**config.mk**
```make
export PLATFORM = asap7
export DESIGN_NAME = seq_div8
export DESIGN_NICKNAME = d
export VERILOG_FILES = /design/src/rtl/seq_div8.sv
export SDC_FILE = /design/constraint.sdc
export NUM_CORES = 1
export LEC_CHECK = 0
export BUFFER_PORTS_ARGS = -buffer_cell BUFx2_ASAP7_75t_R
export CELL_PAD_IN_SITES_DETAIL_PLACEMENT = 0
export CELL_PAD_IN_SITES_GLOBAL_PLACEMENT = 2
export CORE_MARGIN = 2
export CORE_UTILIZATION = 36
export CORNER = TC
export CTS_CLUSTER_SIZE = 28
export DETAILED_ROUTE_END_ITERATION = 7
export PLACE_DENSITY = 0.84
export SYNTH_ARGS = -nofsm -noshare
export SYNTH_HDL_FRONTEND = slang
export SYNTH_SLANG_ARGS = --single-unit
```
**constraint.sdc**
```tcl
# times in ps, capacitances in fF
create_clock -name clk -period 325 [get_ports clk]
set_input_delay 16.25 -clock clk [delete_from_list [all_inputs] [get_ports clk]]
set_output_delay 16.25 -clock clk [all_outputs]
set_load 2 [all_outputs]
```
**src/rtl/seq_div8.sv**
```systemverilog
// Iterative unsigned restoring divider: Q = A / B, R = A % B, one quotient bit per clock.
// start/done handshake; divide-by-zero completes in one cycle with Q = all ones, R = A.
module seq_div8 #(
   parameter int WIDTH = 8
) (
   input  logic             clk,
   input  logic             rst,
   input  logic             start,
   input  logic [WIDTH-1:0] A,
   input  logic [WIDTH-1:0] B,
   output logic [WIDTH-1:0] Q,
   output logic [WIDTH-1:0] R,
   output logic             busy,
   output logic             done,
   output logic             div_by_zero
);

   localparam int CW = $clog2(WIDTH) + 1;

   typedef enum logic [1:0] {
      S_IDLE = 2'd0,
      S_RUN  = 2'd1,
      S_DONE = 2'd2
   } state_t;

   state_t           state_q, state_d;
   logic [WIDTH-1:0] dq_q, dq_d;
   logic [WIDTH-1:0] rem_q, rem_d;
   logic [WIDTH-1:0] dvs_q, dvs_d;
   logic [CW-1:0]    cnt_q, cnt_d;
   logic [WIDTH-1:0] quo_q, quo_d;
   logic [WIDTH-1:0] res_q, res_d;
   logic             busy_q, busy_d;
   logic             done_q, done_d;
   logic             dbz_q, dbz_d;

   // Trial subtraction is one bit wider so a divisor above 2^(WIDTH-1) cannot overflow.
   logic [WIDTH:0]   shifted_s;
   logic [WIDTH:0]   diff_s;
   logic             ge_s;

   // State, datapath and output registers.
   always_ff @(posedge clk or posedge rst) begin
      if (rst) begin
         state_q <= S_IDLE;
         dq_q    <= {WIDTH{1'b0}};
         rem_q   <= {WIDTH{1'b0}};
         dvs_q   <= {WIDTH{1'b0}};
         cnt_q   <= {CW{1'b0}};
         quo_q   <= {WIDTH{1'b0}};
         res_q   <= {WIDTH{1'b0}};
         busy_q  <= 1'b0;
         done_q  <= 1'b0;
         dbz_q   <= 1'b0;
      end else begin
         state_q <= state_d;
         dq_q    <= dq_d;
         rem_q   <= rem_d;
         dvs_q   <= dvs_d;
         cnt_q   <= cnt_d;
         quo_q   <= quo_d;
         res_q   <= res_d;
         busy_q  <= busy_d;
         done_q  <= done_d;
         dbz_q   <= dbz_d;
      end
   end

   // Next-state, shift/subtract step and completion loading.
   always_comb begin
      state_d   = state_q;
      dq_d      = dq_q;
      rem_d     = rem_q;
      dvs_d     = dvs_q;
      cnt_d     = cnt_q;
      quo_d     = quo_q;
      res_d     = res_q;
      busy_d    = busy_q;
      done_d    = 1'b0;
      dbz_d     = dbz_q;
      shifted_s = {rem_q, dq_q[WIDTH-1]};
      diff_s    = shifted_s - {1'b0, dvs_q};
      ge_s      = (shifted_s >= {1'b0, dvs_q});

      case (state_q)
         S_IDLE: begin
            if (start) begin
               dq_d  = A;
               dvs_d = B;
               rem_d = {WIDTH{1'b0}};
               cnt_d = CW'(WIDTH);
               if (B != {WIDTH{1'b0}}) begin
                  state_d = S_RUN;
                  busy_d  = 1'b1;
               end else begin
                  state_d = S_DONE;
                  quo_d   = {WIDTH{1'b1}};
                  res_d   = A;
                  dbz_d   = 1'b1;
                  done_d  = 1'b1;
               end
            end else begin
               state_d = S_IDLE;
            end
         end
         S_RUN: begin
            rem_d = ge_s ? diff_s[WIDTH-1:0] : shifted_s[WIDTH-1:0];
            dq_d  = {dq_q[WIDTH-2:0], ge_s};
            cnt_d = cnt_q - CW'(1);
            if (cnt_q == CW'(1)) begin
               state_d = S_DONE;
               busy_d  = 1'b0;
               quo_d   = dq_d;
               res_d   = rem_d;
               dbz_d   = 1'b0;
               done_d  = 1'b1;
            end else begin
               state_d = S_RUN;
            end
         end
         S_DONE: begin
            state_d = S_IDLE;
         end
         default: begin
            state_d = S_IDLE;
            busy_d  = 1'b0;
         end
      endcase
   end

   assign Q           = quo_q;
   assign R           = res_q;
   assign busy        = busy_q;
   assign done        = done_q;
   assign div_by_zero = dbz_q;

endmodule

```
* Yosys cells after proc, flatten, opt, wreduce, memory -nomap -nowiden
Index checks and enable logic that the tools add are counted.
** Operators by class
- Equal/unequal tests :: 7
- Reductions and logical operators :: 7
- Muxes and demuxes :: 30
- Add/subtract/negate cells :: 2
- $lt $le $gt $ge :: 1
- Bitwise logic cells :: 1
** Operators with widths (count)
- $mux W8 :: 9
- $pmux W8 S2 :: 4
- $ge A9 B8 Y1 :: 1
- $mux W1 :: 8
- $ne A2 B2 Y1 const B :: 4
- $pmux W4 S2 :: 1
- $reduce_and A4 Y1 :: 2
- $reduce_bool A8 Y1 :: 1
- $sub A8 B8 Y8 :: 1
- $mux W2 :: 3
- $eq A4 B1 Y1 const B :: 1
- $mux W4 :: 1
- $pmux W1 S2 :: 2
- $pmux W2 S2 :: 1
- $reduce_and A2 Y1 :: 2
- $sub A4 B1 Y4 const B :: 1
- $pmux W1 S3 :: 1
- $eq A2 B1 Y1 const B :: 1
- $eq A2 B2 Y1 const B :: 1
- $logic_not A2 Y1 :: 1
- $reduce_bool A2 Y1 :: 1
- $not A1 Y1 :: 1
** Word-level totals
- Flip-flop bits (word level) :: 49
- Input port bits :: 19
- Output and inout bits :: 19
- Logic and storage cells :: 58

* Logic depth before layout (Yosys ltp)
Gate-level depths: netlist of run 1.
- Depth in word-level cells :: 4
- Mapped depth :: 8
- Depth with buffers taken out :: 8

* Worst setup path after synthesis of run 1
No wires, ideal clock.
- Path kind :: reg-to-reg
- Start :: reg rem_q[5]
- End :: reg res_q[5], in the netlist R[5]
- Arrival :: 305.5 ps
- Cell stages (with the launch flop) :: 8
- Path buffers :: 0
- Path slack :: 0.5 ps
- Cells stage by stage :: DFFASRHQNx1 XNOR2x1 AND3x2 AND5x2 AOI211x1 OAI21x1 AND3x1 OA31x2
** Between the ends
- Longest elaborated chain between the ends :: 4
** Ends and longest elaborated chain
- from (decl) :: line 28 : logic [WIDTH-1:0] rem_q, rem_d;
- from (signal assigned) :: line 47 : rem_q <= {WIDTH{1'b0}};
- from (signal assigned) :: line 58 : rem_q <= rem_d;
- $ge A9 B8 Y1 :: line 83 : ge_s = (shifted_s >= {1'b0, dvs_q});
- $mux W8 :: line 107 : rem_d = ge_s ? diff_s[WIDTH-1:0] : shifted_s[WIDTH-1:0];
- $mux W8 :: line 110 : if (cnt_q == CW'(1)) begin
- $pmux W8 S2 :: line 85 : case (state_q)
- to (signal assigned) :: line 51 : res_q <= {WIDTH{1'b0}};
- to (signal assigned) :: line 62 : res_q <= res_d;
- to (decl) :: line 32 : logic [WIDTH-1:0] res_q, res_d;
No other way between the ends. The select of a mux whose other input is x is not followed.
A chain may end at the register's enable or synchronous reset.

* Final worst setup path of run 1
- Start :: reg rem_q[5]
- End :: reg rem_q[0]
** Between the ends
- Longest elaborated chain between the ends :: 3
** Ends and longest elaborated chain (line)
- $ge A9 B8 Y1 :: 83
- $mux W8 :: 107
- $pmux W8 S2 :: 85
No other way between the ends.

==> flow_summary.yaml, run 1 <==
status:
  status: "finished with violations"
  violations: "negative hold slack, negative setup slack"
layout:
  multi_input_area_um2: 19.29
  design_area_um2: 53.14
  area_growth_pct: 33.08
  diodes: 0
  nFillCells: 573
  drive_gt1_share_pct: 43.23
  fin_nets: 440
  seq_area_um2: 18.20
critical_path:
  r2r-end: "rem_q[0]$_DFFE_PP0P_"
  cp-start-kind: "flip-flop"
  ff2ff_path_depth: 8
  worstPathRequired_ps: 368
  slowest_delay_ps: 80
  path_cells: "XNOR2x1 -> AND3x2 -> AND5x2 -> AOI211x1 -> OAI21x1 -> BUFx6f -> AO21x1 -> AO32x1"
  cp-startpoint: "rem_q[5]$_DFFE_PP0P_"
  regToRegSetupSlack_ps: -7
  cp-end-kind: "flip-flop"
  crit_family: "compound AO/OA/AOI/OAI gates"
  crit_fanout: 8
  crit_buf_inv: 1
  path_class: "reg2reg"
  r2r-start: "rem_q[5]$_DFFE_PP0P_"
  crit_arrival_ps: 375
  slowest_stage: "DFFASRHQNx1"
place:
  dp_hpwl_um: 695.1
  placed_cell_area_um2: 49.00
  gp_congestion: 0.5355
  portBuffers: 37
die:
  die_w_um: 14.53
  coreArea_um2: 107.5
  pin_count: 38
  rows: 38
  dieArea_um2: 211.2
  dieHeight_um: 14.53
  initial_core_util_pct: 37.15
timing:
  min_period_ps: 331.6
  finalSetupViolCount: 5
  maxSlewHeadroom_pct: 31.75
  finalHoldViolCount: 13
  fin_worst_skew_ps: 6.499
  tightest_slew_ps: 218.4
  fin_hold_ws_ps: -4.965
  period_share_pct: 102.0
  fmax_mhz: 3015
  finalWorstSetupSlack_ps: -6.629
  grt_setup_unrepaired: "yes"
  finalMaxSlewViolations: 0
synthesis:
  synthTopCellsByArea: "DFFASRHQNx1, AO21x1, INVx1"
  async_reset_ff_share_pct: 100.0
  yosys.area.top_type_share_pct: 45.56
  synth_top_area_cell: "DFFASRHQNx1"
  ys.flop_type: "DFFASRHQNx1"
  ys_ff_latch: 48
  ys_seq_area_share_pct: 45.56
  netlist_instances: 264
  ys_warn_count: 1
  ys_top_cells_by_count: "DFFASRHQNx1, INVx1, AO21x1, OA21x2, NAND2x1"
  syn_area_um2: 39.94
  syn-mean-instance-area_um2: 0.1513
  synthMostInstantiatedCell: "DFFASRHQNx1"
  ys_types: 41
run:
  drv_cap: 0
global_routing:
  grtUsageTotal_pct: 5.373
  grt_busiest_layer: "M2"
  grt_pass1_vias: 2941
  grt_max_degree: 49
  overflow: 0
  gr-usage-m3_pct: 10.78
  grt_use_m2_pct: 12.68
  globalRoutem4Util_pct: 1.209
  grt_pass1_wl_um: 1485
route:
  drc: 0
  drtIter0Drc: 66
  wirelength_um: 933
  ant_nets: 0
  routedWlPerCell_um: 1.877
  dr_total_vias: 3107
  avgViaCountPerCell: 6.252
  drt_pass1_iterations: 3
cts:
  cts_buffers: 5
  cts_tree: "built"
  cts-root-buf: "BUFx2"
  path_clk_slew_ps: 50
  clock_sinks: 48
  h-tree-depth: 2
  clk_path_buf_depth: 2
  clk_latency_ps: 60
pwr:
  ir_drop_mv: 5.935
  leakage_nw: 35.95
  pwr_density_cell_mw_per_mm2: 24990
min_path:
  hp-class: "in2async"
[report_power, final]
part | internal [mW] | total (mW) | switching (mW)
clock network | 0.0210 | 0.0856 | 0.0646
registers | 0.296 | 0.372 | 0.0755
logic | 0.455 | 0.871 | 0.416
[timing repair]
item                                    4_1_cts  5_1_grt
endpoints found under the setup margin       17       15
pin swaps                                    12       13
hold buffers                                 34        0
gates resized for setup                       1        1
cloned                                        0        0
setup buffers                                 5        3
hold endpoints to repair                     23        0
[registers in the layout, indices dropped and copies added (netlist names)]
register / flops
busy: 1
done: 1
dvs_q: 8
rem_q: 8
R: 8
state_q: 1
div_by_zero: 1
Q: 8
cnt_q: 4
dq_q: 8
[metrics by stage]
stage,setup TNS (ps),utilization [%],instances,power [mW],setup WS (ps)
floorplan,0,-,311,1.007,0.4750
global placement,-8.097,45.59,447,1.201,-4.832
detailed placement,-34.15,45.59,447,1.207,-13.24
CTS,-10.94,49.19,494,1.322,-5.021
global route,-77.62,49.44,497,1.384,-13.20
finish,-19.10,49.44,497,1.328,-6.629
[worst max-delay path by stage]
stage | slack, ps | cells after the start | to
finish | -7 | 8 | rem_q[0]$_DFFE_PP0P_
floorplan | 0.5 | 7 | R[5]$_DFFE_PP0P_
CTS | -5 | 8 | rem_q[0]$_DFFE_PP0P_
detailed placement | -13 | 7 | R[5]$_DFFE_PP0P_
global route | -13 | 8 | rem_q[0]$_DFFE_PP0P_
global placement | -5 | 7 | R[5]$_DFFE_PP0P_
[cells in the final DEF (no fill, tap or decap), types with 6 or more instances in the layout]
master       Yosys  layout
BUFx2            7      76
TIEHIx1          1      48
OAI22x1          9       9
NAND2x1         14      14
AO21x1          31      31
AOI22x1          9       9
DFFASRHQNx1     48      48
OA211x2          9       9
OA21x2          15      15
XNOR2x2          6       6
INVx1           39      38
OR2x2            6       6
AND3x1           9       8
BUFx3            1      39
AND2x2           9       8
[cell families after synthesis]
logic type / synth area share (%)
other cells: 0.1095
fa+ha+maj: 1.497
compound gates: 29.35
buf+inv: 6.207
simple gates: 11.87
xor+xnor: 5.403
flops: 45.56
[layer usage]
layer	up-vias	routed length (um)
M4	20	60
M7	-	0
M1	1174	-
M5	0	20
M3	132	458
M2	1781	392
M6	0	0
[area by class of cell]
cell class | instances | area share, %
multi-input combinational | 166 | 36.30
sequential | 48 | 34.24
timing repair buffer | 111 | 16.43
tap | 76 | 4.170
tie | 48 | 3.951
inverter | 40 | 3.347
clock inverter | 3 | 0.8779
clock buffer | 5 | 0.6859
(Power assumes the default switching activity.)
==> run 2, diff against run 1 <==
ABC_AREA = 1   (was default)
PLACE_DENSITY = 0.86   (was 0.84)
==> flow_summary.yaml, run 2 <==
status:
  status: "finished, final reports clean"
place:
  gp_congestion: 0.5570
  placed_cell_area_um2: 50.80
  dp_hpwl_um: 665.3
  portBuffers: 37
  placed_cells: 482
timing:
  grt_setup_unrepaired: "no"
  period_share_pct: 94.74
  finalHoldViolCount: 0
  fmax_mhz: 3248
  finalMaxSlewViolations: 0
  min_period_ps: 307.9
  tightest_slew_ps: 219.3
  fin_worst_skew_ps: 5.120
  maxSlewHeadroom_pct: 31.46
  finalSetupViolCount: 0
  fin_tns_setup_ps: 0
cts:
  h-tree-depth: 2
  clock_sinks: 48
  cts_buffers: 5
  clk_latency_ps: 59
  cts-root-buf: "BUFx4"
  path_clk_slew_ps: 28
  cts_tree: "built"
  clk_path_buf_depth: 2
die:
  coreArea_um2: 114.3
  dieHeight_um: 14.95
  dieArea_um2: 223.5
  die_w_um: 14.95
  initial_core_util_pct: 37.77
  rows: 39
  pin_count: 38
critical_path:
  crit_family: "flip-flops"
  slowest_stage: "DFFASRHQNx1"
  crit_fanout: 3
  r2r-start: "dvs_q[0]$_DFFE_PP0P_"
  cp-start-kind: "flip-flop"
  crit_arrival_ps: 350
  worstPathRequired_ps: 367
  cp-end-kind: "flip-flop"
  regToRegSetupSlack_ps: 17
  path_class: "reg2reg"
  cpMostUsedCell: "AOI21x1"
  path_cells: "INVx1 -> NAND2x1 -> INVx1 -> FAx1 -> NAND3x1 -> AOI21x1 -> AOI21x1 -> XOR2x2 -> NOR2x2 -> OAI21x1 -> AOI21x1"
  ff2ff_path_depth: 11
  slowest_delay_ps: 71
  r2r-end: "R[6]$_DFFE_PP0P_"
  crit_buf_inv: 2
layout:
  diodes: 0
  final-instance-count-excl-fill: 520
  drive_gt1_share_pct: 32.58
  mostFrequentLayoutCell: "BUFx2"
  final_cell_mix: "BUFx2, DFFASRHQNx1, TIEHIx1, INVx1, NAND2x1"
  design_area_um2: 54.09
  area_growth_pct: 25.30
  fin_nets: 461
min_path:
  hp-class: "in2reg"
  min_to: "R[7]$_DFFE_PP0P_"
  hp-start: "A[7]"
  whs_path_depth: 4
synthesis:
  ys_seq_area_share_pct: 42.15
  async_reset_ff_share_pct: 100.0
  ys_top_cells_by_count: "INVx1, DFFASRHQNx1, NAND2x1, NOR2x1, AND2x2"
  netlist_instances: 314
  ys_ff_latch: 48
  ys_warn_count: 1
  synth_simple_gate_area_share_pct: 24.32
  ys.flop_type: "DFFASRHQNx1"
  synthMostInstantiatedCell: "INVx1"
  synth_compound_area_share_pct: 20.13
  synth_fa_ha_area_share_pct: 0.4728
  syn_area_um2: 43.17
  synth_top_area_cell: "DFFASRHQNx1"
  yosys.area.top_type_share_pct: 42.15
  synth_comb_area_leader: "simple AND/OR/NAND/NOR gates"
  synth-xor-area-share_pct: 5.640
  synthTopCellsByArea: "DFFASRHQNx1, NAND2x1, NOR2x1"
  ys_types: 29
  syn-mean-instance-area_um2: 0.1375
global_routing:
  grtUsageTotal_pct: 4.662
  grt_pass1_wl_um: 1390
  grt_max_degree: 49
  grt_pass1_vias: 2811
  overflow: 0
route:
  dr_total_vias: 3023
  drtIter0Drc: 44
  ant_nets: 0
  wirelength_um: 868
  drt_pass1_iterations: 3
  avgViaCountPerCell: 5.813
  routedWlPerCell_um: 1.669
  drc: 0
run:
  drv_cap: 0
pwr:
  leakage_nw: 34.83
  ir_drop_mv: 7.185
  pwr_density_cell_mw_per_mm2: 25240
==> run 2: layer usage <==
metal / track usage, % / wire length [um] / up-vias
M7: 0 / 0 / -
M6: 0 / 0 / 0
M5: 0.9952 / 18 / 0
M4: 1.339 / 48 / 23
M3: 9.621 / 446 / 117
M2: 10.61 / 355 / 1695
M1: - / - / 1188
==> run 2: stage by stage <==
stage | hold WS (ps) | util, % | total power [mW] | setup slack (ps)
finish | 1.639 | 47.33 | 1.365 | 17.09
global route | 0.5802 | 47.33 | 1.428 | 0.9607
CTS | 0.9335 | 46.79 | 1.355 | 7.523
detailed placement | 42.57 | 44.44 | 1.251 | 6.547
global placement | 42.21 | 44.44 | 1.244 | 11.56
floorplan | 24.15 | - | 1.111 | 25.82
==> run 2: timing repair <==
| action | CTS | global route |
|---|---|---|
| resized for setup | 0 | 2 |
| hold buffers | 25 | 0 |
| endpoints found under the hold margin | 20 | 0 |
| endpoints found under the setup margin | 0 | 16 |
| setup buffers | 0 | 5 |
==> run 2: final cells by class <==
type,instances,area [um^2]
clock buffers,6,0.6853
clock inverters,2,0.1750
fillers,638,60.20
inverters,51,2.274
multi-input cells,205,21.88
flip-flops and latches,48,18.20
well taps,78,2.274
tie cells,48,2.100
repair buffers,82,6.503
==> run 2: worst max-delay path by stage <==
| stage | from | endpoint | cells after the start |
|---|---|---|---|
| floorplan | dvs_q[2]$_DFFE_PP0P_ | R[7]$_DFFE_PP0P_ | 9 |
| global placement | dvs_q[2]$_DFFE_PP0P_ | rem_q[6]$_DFFE_PP0P_ | 9 |
| detailed placement | dvs_q[2]$_DFFE_PP0P_ | R[6]$_DFFE_PP0P_ | 9 |
| CTS | dvs_q[2]$_DFFE_PP0P_ | R[6]$_DFFE_PP0P_ | 9 |
| global route | dvs_q[0]$_DFFE_PP0P_ | R[6]$_DFFE_PP0P_ | 11 |
| finish | dvs_q[0]$_DFFE_PP0P_ | R[6]$_DFFE_PP0P_ | 11 |
==> run 2: power by group <==
part	leakage [nW]	switching [mW]	internal, mW
clock	1.04	0.0600	0.0416
sequential	8.46	0.0721	0.293
combinational	25.3	0.504	0.395
total	34.8	0.636	0.729
==> run 2: logic make-up after synthesis <==
group | count (synthesis)
adders and majority gates | 1
xor gates and xnor gates | 15
buffers and inverters | 60
AOI/OAI and AO/OA | 77
DFF | 48
other | 1
and+or+nand+nor | 112
==> run 2: worst min-delay path, delay by kind of cell <==
kind                   cells  cell delay, ps
and+or+nand+nor            2              35
AOI/OAI and AO/OA          1              11
buffers and inverters      1              15
